--- config.mk ---
export PLATFORM = asap7
export DESIGN_NAME = rf_write_arbiter
export DESIGN_NICKNAME = d
export VERILOG_FILES = /design/src/rtl/rf_write_arbiter.sv
export SDC_FILE = /design/constraint.sdc
export NUM_CORES = 1
export LEC_CHECK = 0
export ABC_AREA = 0
export BUFFER_PORTS_ARGS = -buffer_cell BUFx2_ASAP7_75t_R
export CORE_ASPECT_RATIO = 1.75
export CORE_MARGIN = 2.5
export CORE_UTILIZATION = 40
export CORNER = WC
export CTS_CLUSTER_SIZE = 8
export DETAILED_ROUTE_END_ITERATION = 10
export GPL_TIMING_DRIVEN = 0
export HOLD_SLACK_MARGIN = 5.0
export PLACE_DENSITY = 0.7
export SYNTH_ARGS = -nofsm -noshare
export SYNTH_HDL_FRONTEND = slang
export SYNTH_SLANG_ARGS = --single-unit
--- constraint.sdc ---
# times in ps, capacitances in fF
create_clock -name clk -period 1200 [get_ports clk]
set_input_delay 120 -clock clk [delete_from_list [all_inputs] [get_ports clk]]
set_output_delay 120 -clock clk [all_outputs]
set_load 5 [all_outputs]
--- src/rtl/rf_write_arbiter.sv ---
// rtl/rf_write_arbiter.sv - register file write-port arbiter between pipeline WB and MDU results
// Queues MDU results, tracks pending MDU destinations, forces a pipeline stall when the queue head starves.
module rf_write_arbiter #(
  parameter int DATA_W     = 32,
  parameter int ADDR_W     = 5,
  parameter int FIFO_DEPTH = 2,
  parameter int STARVE_MAX = 4
) (
  input  logic              clk,
  input  logic              rst,
  input  logic              wb_we,
  input  logic [ADDR_W-1:0] wb_write_reg,
  input  logic [DATA_W-1:0] wb_write_data,
  input  logic              mdu_issue,
  input  logic [ADDR_W-1:0] mdu_issue_reg,
  output logic              mdu_issue_ready,
  input  logic              mdu_valid,
  input  logic [ADDR_W-1:0] mdu_reg,
  input  logic [DATA_W-1:0] mdu_data,
  output logic              mdu_ready,
  output logic              rf_we,
  output logic [ADDR_W-1:0] rf_write_reg,
  output logic [DATA_W-1:0] rf_write_data,
  input  logic              id_re_1,
  input  logic [ADDR_W-1:0] id_addr_1,
  input  logic              id_re_2,
  input  logic [ADDR_W-1:0] id_addr_2,
  output logic              id_stall,
  output logic              pipe_stall
);

  localparam int NREG  = 1 << ADDR_W;
  localparam int PTR_W = $clog2(FIFO_DEPTH);
  localparam int CNT_W = PTR_W + 1;
  localparam int SC_W  = $clog2(STARVE_MAX + 1);

  logic [NREG-1:0]   pend;
  logic [NREG-1:0]   pend_next;
  logic [DATA_W-1:0] fifo_data [FIFO_DEPTH];
  logic [ADDR_W-1:0] fifo_reg  [FIFO_DEPTH];
  logic [PTR_W-1:0]  rd_ptr;
  logic [PTR_W-1:0]  wr_ptr;
  logic [CNT_W-1:0]  count;
  logic [SC_W-1:0]   starve_cnt;

  logic              fifo_empty;
  logic              fifo_full;
  logic [ADDR_W-1:0] head_reg;
  logic [DATA_W-1:0] head_data;
  logic              wb_req;
  logic              force_drain;
  logic              head_own;
  logic              push;
  logic              pop;
  logic              reserve;
  logic              hazard_1;
  logic              hazard_2;

  assign fifo_empty  = (count == '0);
  assign fifo_full   = (count == CNT_W'(FIFO_DEPTH));
  assign head_reg    = fifo_reg[rd_ptr];
  assign head_data   = fifo_data[rd_ptr];
  assign wb_req      = wb_we && (wb_write_reg != '0);
  assign force_drain = (starve_cnt == SC_W'(STARVE_MAX)) && !fifo_empty;

  // The head takes the port when forced, or whenever WB leaves it idle.
  assign head_own = !rst && (force_drain || (!wb_req && !fifo_empty));
  assign pop      = head_own;

  // Results for register 0 are acknowledged but never queued.
  assign push    = !rst && mdu_valid && !fifo_full && (mdu_reg != '0);
  assign reserve = mdu_issue && mdu_issue_ready && (mdu_issue_reg != '0);

  assign mdu_ready       = !rst && !fifo_full;
  assign mdu_issue_ready = !rst && !pend[mdu_issue_reg];

  assign rf_we         = head_own || (!rst && wb_req);
  assign rf_write_reg  = head_own ? head_reg  : wb_write_reg;
  assign rf_write_data = head_own ? head_data : wb_write_data;
  assign pipe_stall    = !rst && force_drain;

  // Reading a register that drains this very cycle is safe: the register file forwards it.
  assign hazard_1 = id_re_1 && (id_addr_1 != '0) && pend[id_addr_1]
                    && !(pop && (head_reg == id_addr_1));
  assign hazard_2 = id_re_2 && (id_addr_2 != '0) && pend[id_addr_2]
                    && !(pop && (head_reg == id_addr_2));
  assign id_stall = !rst && (hazard_1 || hazard_2);

  always_comb begin
    pend_next = pend;
    if (pop) begin
      pend_next[head_reg] = 1'b0;
    end
    if (reserve) begin
      pend_next[mdu_issue_reg] = 1'b1;
    end
  end

  always_ff @(posedge clk) begin
    if (rst) begin
      pend       <= '0;
      rd_ptr     <= '0;
      wr_ptr     <= '0;
      count      <= '0;
      starve_cnt <= '0;
    end else begin
      pend <= pend_next;
      if (push) begin
        wr_ptr <= wr_ptr + PTR_W'(1);
      end
      if (pop) begin
        rd_ptr <= rd_ptr + PTR_W'(1);
      end
      case ({push, pop})
        2'b10:   count <= count + CNT_W'(1);
        2'b01:   count <= count - CNT_W'(1);
        default: count <= count;
      endcase
      if (pop || fifo_empty) begin
        starve_cnt <= '0;
      end else if (starve_cnt != SC_W'(STARVE_MAX)) begin
        starve_cnt <= starve_cnt + SC_W'(1);
      end
    end
  end

  always_ff @(posedge clk) begin
    if (push) begin
      fifo_data[wr_ptr] <= mdu_data;
      fifo_reg[wr_ptr]  <= mdu_reg;
    end
  end

endmodule
# Word-level counts from Yosys, hierarchy flattened

Memory sizes are Yosys's and may differ from the RTL's. A register that Yosys moved wholly into a read port is not among the register bits.
Cells that the tools add are included.

Bits in registers: 39
RAM bits: 74
Input bits: 96
Output and inout bits: 42
Word-level logic and storage cells: 92
Memories: 2

Memories:

| name      | words | bits a word | rd ports | clocked after Yosys merged registers in | write ports | RTL line | source |
|---|---|---|---|---|---|---|---|
| fifo_data | 2     | 32          | 1        | 1                                       | 1           | 39       | `logic [DATA_W-1:0] fifo_data [FIFO_DEPTH];` |
| fifo_reg  | 2     | 5           | 1        | 1                                       | 1           | 40       | `logic [ADDR_W-1:0] fifo_reg [FIFO_DEPTH];` |

$add $sub $neg: 5
Magnitude comparators: 6
Equality and inequality tests: 7
Mux-type cells: 21
Bitwise logic cells: 3
Reductions and logical operators: 43

Operators with widths:

| cell                                                                                 | count |
|---|---|
| 32-bit two-way mux                                                                   | 3 |
| 32-bit bitwise AND                                                                   | 1 |
| 32-bit NOT                                                                           | 1 |
| 32-bit OR                                                                            | 1 |
| 5-bit nonzero test                                                                   | 5 |
| 1-bit logical AND                                                                    | 24 |
| 5-bit by 6-bit less-than comparator with 1-bit output (second input constant)        | 4 |
| 1-bit binary-select mux with 5-bit select                                            | 3 |
| 1-bit two-way mux                                                                    | 11 |
| 1-bit demux with 5-bit select                                                        | 2 |
| 5-bit == test                                                                        | 2 |
| 5-bit by 1-bit greater-or-equal comparator with 1-bit output (second input constant) | 2 |
| 1-bit zero test                                                                      | 7 |
| 5-bit two-way mux                                                                    | 1 |
| 2-bit == test (second input constant)                                                | 2 |
| 1-bit logical OR                                                                     | 4 |
| 2-bit one-hot mux with 2 select lines                                                | 1 |
| 3-bit by 1-bit adder with 3-bit output (second input constant)                       | 1 |
| 3-bit == test (second input constant)                                                | 1 |
| 3-bit != test (second input constant)                                                | 1 |
| 1-bit adder (second input constant)                                                  | 2 |
| 2-bit by 1-bit adder with 2-bit output (second input constant)                       | 1 |
| 2-bit by 1-bit == test with 1-bit output (second input constant)                     | 1 |
| 2-bit zero test                                                                      | 1 |
| 3 further kinds                                                                      | 3 |

# Depth between registers and ports, before layout

Gate-level depths: netlist of the first run.

Word-level depth: 11
Gate-level depth with buffers: 10
Gate-level depth less buffers: 7

# Worst setup path after synthesis of the first run

No wires, ideal clock.

Path type: input to output
Start point: in id_addr_1[0]
End point: out id_stall
Data arrival time: 509.8 ps
Data required time: 1080.0 ps
Setup slack: 570.2 ps
Cell stages on the path: 8
Path buffers: 3
Cell sequence: BUFx2 -> BUFx2 -> BUFx2 -> OA211x2 -> OR3x1 -> AO32x1 -> OR3x1 -> AO22x1

Word-level cells in the longest chain between the ends: 6
Elaborated cells between the ends (all ways): 11
Classes of those cells: 1 x eq/ne; 2 x mux; 8 x reduce/logical

RTL lines:

| element                                                                 | RTL line | source |
|---|---|---|
| start: declaration                                                      | 25       | `input logic [ADDR_W-1:0] id_addr_1,` |
| 1-bit binary-select mux with 5-bit select, or another cell as far along | 83       | `assign hazard_1 = id_re_1 && (id_addr_1 != '0) && pend[id_addr_1]` |
| 1-bit two-way mux (implied by the code), or another cell as far along   | 83       |  |
| 1-bit logical AND / 1-bit zero test (equally long branches)             | 83, 84   |  |
| 1-bit logical AND *                                                     | 84       | `&& !(pop && (head_reg == id_addr_1));` |
| 1-bit logical OR *                                                      | 87       | `assign id_stall = !rst && (hazard_1 \|\| hazard_2);` |
| 1-bit logical AND *                                                     | 87       |  |
| end: declaration                                                        | 28       | `output logic id_stall,` |

Every way passes the cells marked *; elsewhere a longest branch is shown, timed or not. The select of a mux whose other input is x is not followed.

==> flow_metrics.py, run 1 <==
metrics = {
    "run_status": {
        "outcome": "finished, final reports clean",
    },
    "synthesis": {
        "synthDominantAreaCellType": "DFFHQNx1",
        "synth_top_cell_area_share": 0.340,
        "mappedNetlistNets": 924,
        "synthesis.area_per_instance_um2": 0.118,
        "synthesis.instances": 828,
        "synth_warnings": 1,
        "syn_area_um2": 97.7,
        "synth_register_bits": 114,
        "leading_cell_types_by_total_area_after_synthesis": "DFFHQNx1 (34%), AO21x1 (11%), OA211x2 (9.4%)",
        "netlist-cell-type-count": 29,
        "ys_seq_area_frac": 0.340,
    },
    "clock_network": {
        "clk_latency_ps": 124,
        "clk_sinks": 114,
        "cts_root_buffer": "BUFx4",
        "htree_levels": 4,
        "cts-root-to-sink-buffers": 2,
        "cts_tree": "done",
        "clkTransAtPathRegs_ps": 21,
        "number_of_clock_buffers_inserted_by_tritoncts": 17,
        "cts.repair_timing.setup_buffer_count": 0,
        "cts.repair.resized": 0,
        "hold_buffers": 0,
    },
    "floorplanning": {
        "start_util": 0.410,
        "core-area_um2": 238,
        "io-pin-count": 138,
        "std_cell_rows": 75,
        "floorplan.die.height_um": 25.7,
        "die_w_um": 16.8,
        "floorplan.die_area_um2": 432,
    },
    "placement": {
        "gpl.final_weighted_congestion": 0.570,
        "dpl.cell_count": 1108,
        "dp_worst_setup_slack_ps": 525,
        "dp_hpwl_um": 2200,
        "detailed_place.area_um2": 112,
        "placement.io_buffers": 130,
    },
    "worst_setup_path": {
        "worst-path-max-fanout": 8,
        "path_common_cell": "BUFx2",
        "critical_path.n_buffers_inverters": 3,
        "largest_incremental_delay_on_the_critical_path_ps": 74,
        "critical_path.cell_chain": "BUFx2, INVx1, AOI21x1, XNOR2x2, OR3x1, OR4x1, AND5x1, AO22x1, BUFx2",
        "required_ps": 1080,
        "setup.worst_path.start_class": "register",
        "critical-path-slowest-cell": "DFFHQNx1",
        "arrival_ps": 651,
        "timing_worst_setup_path_type": "reg2out",
        "end_kind": "primary output",
        "cpLargestDelayFamily": "simple AND/OR/NAND/NOR gates",
    },
    "sta": {
        "finalSetupViolations": 0,
        "layout_setup_ws_ps": 429,
        "timing.setup.tns_ps": 0,
        "max_freq_mhz": 1300,
        "final_max_slew_viol_count": 0,
        "fin_crit_ps": 771,
        "worst_slew_margin_rel": 0.656,
        "min_period_over_period": 0.642,
        "tightest_slew_ps": 110,
        "timing.clock.skew_ps": 8.31,
        "hold_viol": 0,
        "grt_setup_unrepaired": "no",
    },
    "global_routing": {
        "grt_remaining_overflow": 0,
        "grt_pass1_wl_um": 4020,
        "grt_max_degree": 17,
        "grt.total_usage": 0.0743,
        "number_of_global_route_vias_before_repair": 7421,
    },
    "routing": {
        "postRouteAntennaNets": 0,
        "wl_per_cell_um": 2.36,
        "drt-vias-per-instance": 6.89,
        "overall_via_count_from_detail_route": 7858,
        "drt-pass1-iter-count": 4,
        "finalWirelength_um": 2690,
        "drt_drc_violations_left": 0,
        "initialDrtViolationCount": 197,
    },
    "min_path": {
        "timing.hold.worst.class": "in2reg",
    },
    "power_and_ir_drop": {
        "power.leakage_nw": 1410,
        "p_total_w": 0.000324,
        "vdd.ir_drop.worst_uv": 877,
        "powerDensity_mw_per_mm2": 2770,
    },
    "finish": {
        "post_route_cells_drive_above_1_share": 0.376,
        "final_cells": 1140,
        "largest_register_ffs": 64,
        "antenna_cells_inserted": 0,
        "areaGrowthSynthToFinish_pct": 19.8,
        "layout.nets": 1073,
        "final_area_um2": 117,
    },
    "job": {
        "max-cap-violations": 0,
    },
}
## kinds of logic after synthesis
family,synth area share
compound gates,0.296
xor+xnor,0.0213
buf+inv,0.0980
flops,0.340
simple gates,0.245
## power by group
| group | internal (W) | leakage, nW | switching, W |
|---|---|---|---|
| sequential | 0.000118 | 328 | 0.0000127 |
| combinational | 0.0000432 | 974 | 0.0000425 |
| clock | 0.0000665 | 109 | 0.0000397 |
## worst register-to-register path, delay by kind of cell, from the launching register on
family | cells | stage delay, ps
and+or+nand+nor | 4 | 214
AOI/OAI and AO/OA | 3 | 164
DFF | 1 | 105
buffers and inverters | 1 | 26
## cells in the mapped netlist
library cell / instances
BUFx2: 58
BUFx3: 18
AOI21x1: 18
INVx1: 77
OA211x2: 79
DFFHQNx1: 114
AOI221x1: 1
AO21x1: 127
NOR2x2: 1
OR5x1: 4
XNOR2x2: 12
AO22x1: 11
XOR2x2: 1
NOR2x1: 82
BUFx12f: 1
AO32x1: 20
AOI211x1: 1
AND2x2: 19
OR3x1: 15
OA21x2: 18
OAI21x1: 4
OR2x2: 2
AND5x1: 8
OR4x1: 4
BUFx6f: 1
NAND3x1: 1
NAND2x1: 97
AND4x1: 1
AND3x1: 33
## metrics by stage
step           hold slack, ps   util
6_report                 26.3  0.491
5_1_grt                  20.4  0.491
4_1_cts                  25.2  0.491
3_5_place_dp             82.4  0.468
3_3_place_gp             81.7  0.468
2_1_floorplan            76.4      -
## worst paths after layout
path	start	endpoint	slack (ps)	cells past startpoint
hold / removal	rst	count[1]	26	2
hold reg to reg	pend[0]	pend[0]	84	1
setup reg to reg	pend[11]	pend[30]	669	8
setup / recovery	register	id_stall	429	9
## routing by layer
layer | routed length [um] | global-route usage
M2 | 872 | 0.131
M3 | 1360 | 0.159
M4 | 377 | 0.0508
M5 | 83 | 0.0208
M6 | 0 | 0
M7 | 0 | 0
## area by class of cell
type / count / area [um^2]
plain buffers: 78 / 6.21
clock buffers: 24 / 4.72
clock inverters: 8 / 0.744
fillers: 1286 / 121
inverters: 77 / 3.37
multi-input cells: 559 / 54.9
flip-flops and latches: 114 / 33.2
well taps: 150 / 4.37
repair buffers: 130 / 9.48
## layout by cell type, fill, tap and decap left out, types with 2 or more instances in the layout
| cell type | Yosys | layout |
|---|---|---|
| BUFx2 | 58 | 189 |
| AO21x1 | 127 | 127 |
| DFFHQNx1 | 114 | 114 |
| NAND2x1 | 97 | 97 |
| NOR2x1 | 82 | 82 |
| OA211x2 | 79 | 79 |
| INVx1 | 77 | 77 |
| AND3x1 | 33 | 33 |
| AO32x1 | 20 | 20 |
| AND2x2 | 19 | 19 |
| BUFx10 | 0 | 19 |
| BUFx3 | 18 | 18 |
| OA21x2 | 18 | 18 |
| AOI21x1 | 18 | 18 |
| OR3x1 | 15 | 15 |
| XNOR2x2 | 12 | 12 |
| AO22x1 | 11 | 11 |
| AND5x1 | 8 | 8 |
| OAI21x1 | 4 | 4 |
| OR5x1 | 4 | 4 |
| OR4x1 | 4 | 4 |
| INVx5 | 0 | 4 |
| INVx3 | 0 | 3 |
| OR2x2 | 2 | 2 |
| BUFx4f | 0 | 2 |
(Power assumes the default switching activity.)
==> run 2: changes to the inputs <==
==> constraint.sdc (replaced) <==
# times in ps, capacitances in fF
create_clock -name clk -period 790 [get_ports clk]
set_input_delay 79 -clock clk [delete_from_list [all_inputs] [get_ports clk]]
set_output_delay 79 -clock clk [all_outputs]
set_load 5 [all_outputs]
==> flow_metrics.py, run 2 (synthesis gave the netlist of run 1 again) <==
metrics = {
    "routing": {
        "m4_wirelength_um": 364,
        "initialDrtViolationCount": 244,
        "postRouteAntennaNets": 0,
        "overall_via_count_from_detail_route": 8018,
        "wl_per_cell_um": 2.30,
        "drt_drc_violations_left": 0,
        "drt-vias-per-instance": 6.80,
        "finalWirelength_um": 2720,
        "wirelength_m2_um": 893,
        "drt-pass1-iter-count": 4,
        "route.top_layer_used": "M6",
        "wl_m3_um": 1390,
    },
    "worst_setup_path": {
        "required_ps": 711,
        "setup.worst_path.start_class": "register",
        "largest_incremental_delay_on_the_critical_path_ps": 74,
        "rr_endpoint": "pend[30]",
        "timing.rr.start": "pend[11]",
        "worstRegToRegCells": 8,
        "critical-path-slowest-cell": "DFFHQNx1",
        "end_kind": "primary output",
        "crit_end": "id_stall",
        "critical_path.cell_chain": "BUFx2, INVx1, AOI21x1, XNOR2x2, OR3x1, OR4x1, AND5x1, AO22x1, BUFx2",
        "arrival_ps": 653,
        "timing_worst_setup_path_type": "reg2out",
        "worst-path-max-fanout": 8,
        "r2r_slack_ps": 262,
        "path_common_cell": "BUFx2",
    },
    "floorplanning": {
        "core-area_um2": 238,
        "die_w_um": 16.8,
        "io-pin-count": 138,
        "std_cell_rows": 75,
        "floorplan.die.height_um": 25.7,
        "floorplan.die_area_um2": 432,
        "start_util": 0.410,
    },
    "finish": {
        "post-route-util": 0.503,
        "antenna_cells_inserted": 0,
        "post_route_cells_drive_above_1_share": 0.399,
        "layout.nets": 1112,
        "final_cells": 1179,
        "areaGrowthSynthToFinish_pct": 22.7,
        "final_area_um2": 120,
        "largest_register_ffs": 64,
        "layout_common_cells": "BUFx2 (228), AO21x1 (127), DFFHQNx1 (114), NAND2x1 (97), NOR2x1 (82)",
        "layout.cells.most_common": "BUFx2",
    },
    "sta": {
        "max_freq_mhz": 1370,
        "min_period_over_period": 0.926,
        "tightest_slew_ps": 113,
        "timing.clock.skew_ps": 8.10,
        "grt_setup_unrepaired": "no",
        "final_max_slew_viol_count": 0,
        "finalSetupViolations": 0,
        "timing.setup.tns_ps": 0,
        "worst_slew_margin_rel": 0.648,
        "fin_crit_ps": 732,
        "hold_viol": 0,
    },
    "placement": {
        "gpl.final_weighted_congestion": 0.570,
        "dp_hpwl_um": 2200,
        "dpl.cell_count": 1108,
        "detailed_place.area_um2": 112,
        "placement.io_buffers": 130,
    },
    "power_and_ir_drop": {
        "power.share.sequential": 0.403,
        "powerDensity_mw_per_mm2": 4120,
        "power.leakage_nw": 1450,
        "power.switching_w": 0.000145,
        "power_frac_clock": 0.326,
        "comb_power_share": 0.271,
        "internal_power_w": 0.000348,
        "vdd.ir_drop.worst_uv": 1320,
        "switching_share": 0.293,
    },
    "global_routing": {
        "grt.total_usage": 0.0749,
        "grt_pass1_wl_um": 4080,
        "grt_max_degree": 17,
        "number_of_global_route_vias_before_repair": 7595,
        "grt_remaining_overflow": 0,
    },
    "clock_network": {
        "clkTransAtPathRegs_ps": 23,
        "cts-root-to-sink-buffers": 2,
        "number_of_clock_buffers_inserted_by_tritoncts": 17,
        "htree_levels": 4,
        "cts_root_buffer": "BUFx4",
        "cts.repair_timing.setup_buffer_count": 0,
        "cts.repair.resized": 0,
        "clk_sinks": 114,
        "clk_latency_ps": 123,
        "cts_tree": "done",
    },
    "job": {
        "max-cap-violations": 0,
    },
    "run_status": {
        "outcome": "finished, final reports clean",
    },
    "min_path": {
        "timing.hold.worst.class": "in2reg",
    },
}
## run 2: cell count changes in the layout (fill, tap and decap cells not counted), sizes merged
cell and delta:
BUF +39
## run 2: power groups by stage
| stage | combinational, W | clock [W] | sequential [W] |
|---|---|---|---|
| 4_1_cts | 0.000134 | 0.000162 | 0.000199 |
| 2_1_floorplan | 0.000106 | 0 | 0.000202 |
| 5_1_grt | 0.000140 | 0.000168 | 0.000201 |
| 6_report | 0.000134 | 0.000161 | 0.000199 |
| 3_5_place_dp | 0.000131 | 0 | 0.000203 |
| 3_3_place_gp | 0.000130 | 0 | 0.000203 |
## run 2: through the flow
| stage | hold WS (ps) | worst slack, ps | total power [W] |
|---|---|---|---|
| 4_1_cts | 10.0 | 57.9 | 0.000495 |
| 6_report | 16.9 | 58.2 | 0.000494 |
| 3_3_place_gp | 81.7 | 188 | 0.000333 |
| 3_5_place_dp | 82.4 | 190 | 0.000334 |
| 2_1_floorplan | 76.4 | 242 | 0.000308 |
| 5_1_grt | 9.47 | 37.2 | 0.000509 |
## run 2: worst min-delay path by stage
stage,startpoint,to,cells after the start
global placement,pend[0],pend[0],1
global route,mdu_data[21],fifo_data[0][21],3
finish,mdu_data[10],fifo_data[0][10],3
detailed placement,pend[0],pend[0],1
CTS,rst,count[1],3
floorplan,pend[0],pend[0],1
## run 2: timing repair
action | in CTS | in global routing
endpoints found under the hold margin | 76 | 1
setup endpoints to repair | 0 | 0
hold buffers | 38 | 1
## run 2: critical path, delay by kind of cell, from the launching register on
kind / cells / cell delay (ps)
xor gates and xnor gates: 1 / 71
and+or+nand+nor: 3 / 146
buffers and inverters: 3 / 132
AOI/OAI and AO/OA: 2 / 106
DFF: 1 / 74
## run 2: cell type report
class | count | area (um^2)
Multi-Input combinational cell | 559 | 54.9
Buffer | 78 | 6.21
Timing Repair Buffer | 169 | 12.3
Tap cell | 150 | 4.37
Inverter | 77 | 3.37
Sequential cell | 114 | 33.2
Clock inverter | 8 | 0.744
Fill cell | 1275 | 119
Clock buffer | 24 | 4.72
## run 2: layer usage
layer,GRT usage,vias up
M7,0,-
M5,0.0182,2
M2,0.135,4246
M4,0.0461,68
M3,0.163,479
M6,0,0
M1,-,3223
==> run 3: changes to the inputs <==
--- a/config.mk
+++ b/config.mk
@@ -16,6 +16,7 @@
 export GPL_TIMING_DRIVEN = 0
 export HOLD_SLACK_MARGIN = 5.0
 export PLACE_DENSITY = 0.7
+export REMOVE_ABC_BUFFERS = 1
 export SYNTH_ARGS = -nofsm -noshare
 export SYNTH_HDL_FRONTEND = slang
 export SYNTH_SLANG_ARGS = --single-unit
==> flow_metrics.py, run 3 (synthesis gave the netlist of run 1 again) <==
metrics = {
    "sta": {
        "max_freq_mhz": 1320,
        "finalSetupViolations": 0,
        "timing.setup.tns_ps": 0,
        "timing.clock.skew_ps": 7.44,
        "tightest_slew_ps": 235,
        "fin_crit_ps": 755,
        "hold_viol": 0,
        "grt_setup_unrepaired": "no",
        "final_max_slew_viol_count": 0,
        "worst_slew_margin_rel": 0.267,
        "min_period_over_period": 0.956,
    },
    "clock_network": {
        "number_of_clock_buffers_inserted_by_tritoncts": 17,
        "clkTransAtPathRegs_ps": 22,
        "cts_root_buffer": "BUFx4",
        "clk_sinks": 114,
        "htree_levels": 4,
        "clk_latency_ps": 124,
        "cts_tree": "done",
        "cts-root-to-sink-buffers": 2,
    },
    "routing": {
        "initialDrtViolationCount": 228,
        "overall_via_count_from_detail_route": 7721,
        "finalWirelength_um": 2440,
        "wirelength_m2_um": 812,
        "drt-pass1-iter-count": 5,
        "wl_m3_um": 1180,
        "drt_drc_violations_left": 0,
        "postRouteAntennaNets": 0,
        "wl_per_cell_um": 2.17,
        "drt-vias-per-instance": 6.88,
        "m4_wirelength_um": 359,
    },
    "finish": {
        "seqCellArea_um2": 33.3,
        "layout.nets": 1055,
        "largest_register_ffs": 64,
        "post_route_cells_drive_above_1_share": 0.368,
        "antenna_cells_inserted": 0,
        "layout.cells.most_common": "BUFx2",
        "post-route-util": 0.494,
        "multiInputGateArea_um2": 54.9,
        "final_cells": 1122,
        "layout_common_cells": "BUFx2 (176), AO21x1 (126), DFFHQNx1 (113), NAND2x1 (97), NOR2x1 (82)",
        "areaGrowthSynthToFinish_pct": 20.5,
        "layout.filler_cells": 1254,
    },
    "job": {
        "max-cap-violations": 0,
    },
    "min_path": {
        "timing.hold.worst.class": "in2reg",
    },
    "global_routing": {
        "number_of_global_route_vias_before_repair": 7155,
        "grt_use_m4": 0.0486,
        "grt_use_m2": 0.125,
        "grt_remaining_overflow": 0,
        "grt.total_usage": 0.0674,
        "grt_max_degree": 47,
        "grt_pass1_wl_um": 3700,
        "m3_usage": 0.135,
        "grt_busiest_layer": "M3",
    },
    "power_and_ir_drop": {
        "vdd.ir_drop.worst_uv": 1310,
        "powerDensity_mw_per_mm2": 4260,
        "power.leakage_nw": 1430,
    },
    "worst_setup_path": {
        "arrival_ps": 676,
        "cpLargestDelayFamily": "simple AND/OR/NAND/NOR gates",
        "critical_path.n_buffers_inverters": 3,
        "end_kind": "primary output",
        "required_ps": 711,
        "setup.worst_path.start_class": "register",
        "critical_path.cell_chain": "BUFx12f, INVx3, AO21x2, XNOR2x2, OR3x1, OR4x1, AND5x1, AO22x1, BUFx2",
        "worst-path-max-fanout": 23,
        "critical-path-slowest-cell": "DFFHQNx3",
        "largest_incremental_delay_on_the_critical_path_ps": 115,
        "timing_worst_setup_path_type": "reg2out",
    },
    "floorplanning": {
        "floorplan.die_area_um2": 432,
        "die_w_um": 16.8,
        "io-pin-count": 138,
        "core-area_um2": 238,
        "start_util": 0.410,
        "std_cell_rows": 75,
        "floorplan.die.height_um": 25.7,
    },
    "run_status": {
        "outcome": "finished, final reports clean",
    },
    "placement": {
        "dpl.cell_count": 1051,
        "dp_hpwl_um": 1880,
        "placement.io_buffers": 137,
        "gpl.final_weighted_congestion": 0.552,
    },
}
[run 3: cell count changes in the layout (fill, tap and decap cells not counted), moves of 3 or more]
cell     before  now
BUFx2       228  176
BUFx3        18    0
BUFx12f       1    5
BUFx12        0    3
INVx3         3    6
[run 3: report_power, final]
| part | internal, W | switching [W] | leakage [nW] |
|---|---|---|---|
| clock network | 0.000110 | 0.0000601 | 117 |
| registers | 0.000179 | 0.0000194 | 329 |
| logic | 0.0000684 | 0.0000635 | 985 |
| total | 0.000357 | 0.000143 | 1430 |
[run 3: metal layers]
layer / up-vias / share of wire
M4: 78 / 0.15
M5: 0 / 0.034
M7: - / 0
M3: 472 / 0.48
M6: 0 / 0
M2: 4062 / 0.33
M1: 3109 / -
[run 3: metrics by stage]
step	cell area, um^2	hold WS (ps)	total power (W)	worst slack, ps
5_1_grt	118	6.25	0.000517	9.48
3_5_place_dp	109	82.4	0.000333	31.5
6_report	118	14.5	0.000502	34.7
3_3_place_gp	106	79.0	0.000330	-448
4_1_cts	118	10.2	0.000504	4.87
2_1_floorplan	91.5	70.3	0.000303	-233
[run 3: layout make-up]
cell class	count	area share
clock inverter	8	0.00582
clock buffer	24	0.0432
multi-input combinational	559	0.466
tap	150	0.0372
sequential	114	0.283
timing repair buffer	190	0.136
inverter	77	0.0290
[run 3: final timing paths]
check | startpoint | to | slack [ps] | depth (start not counted)
worst min-delay path | mdu_data[1] | fifo_data[0][1] | 15 | 3
worst max-delay path | register | id_stall | 35 | 9
worst min register to register | pend[0] | pend[0] | 84 | 1
worst max register to register | starve_cnt[2] | pend[29] | 238 | 6
[run 3: worst register-to-register path, stage delays in order, from the launching register on]
cell and delay, ps:
DFFHQNx1 93, INVx1 21, AND3x1 55, OA21x2 127, AND3x1 160, AOI21x1 39, AO22x1 48
[run 3: timing repair]
action                     4_1_cts  5_1_grt
setup buffers                    1        0
gates cloned                     0        0
gates resized for setup          1        2
setup endpoints to repair        1        1
hold buffers                    38        0
hold endpoints to repair        76        0
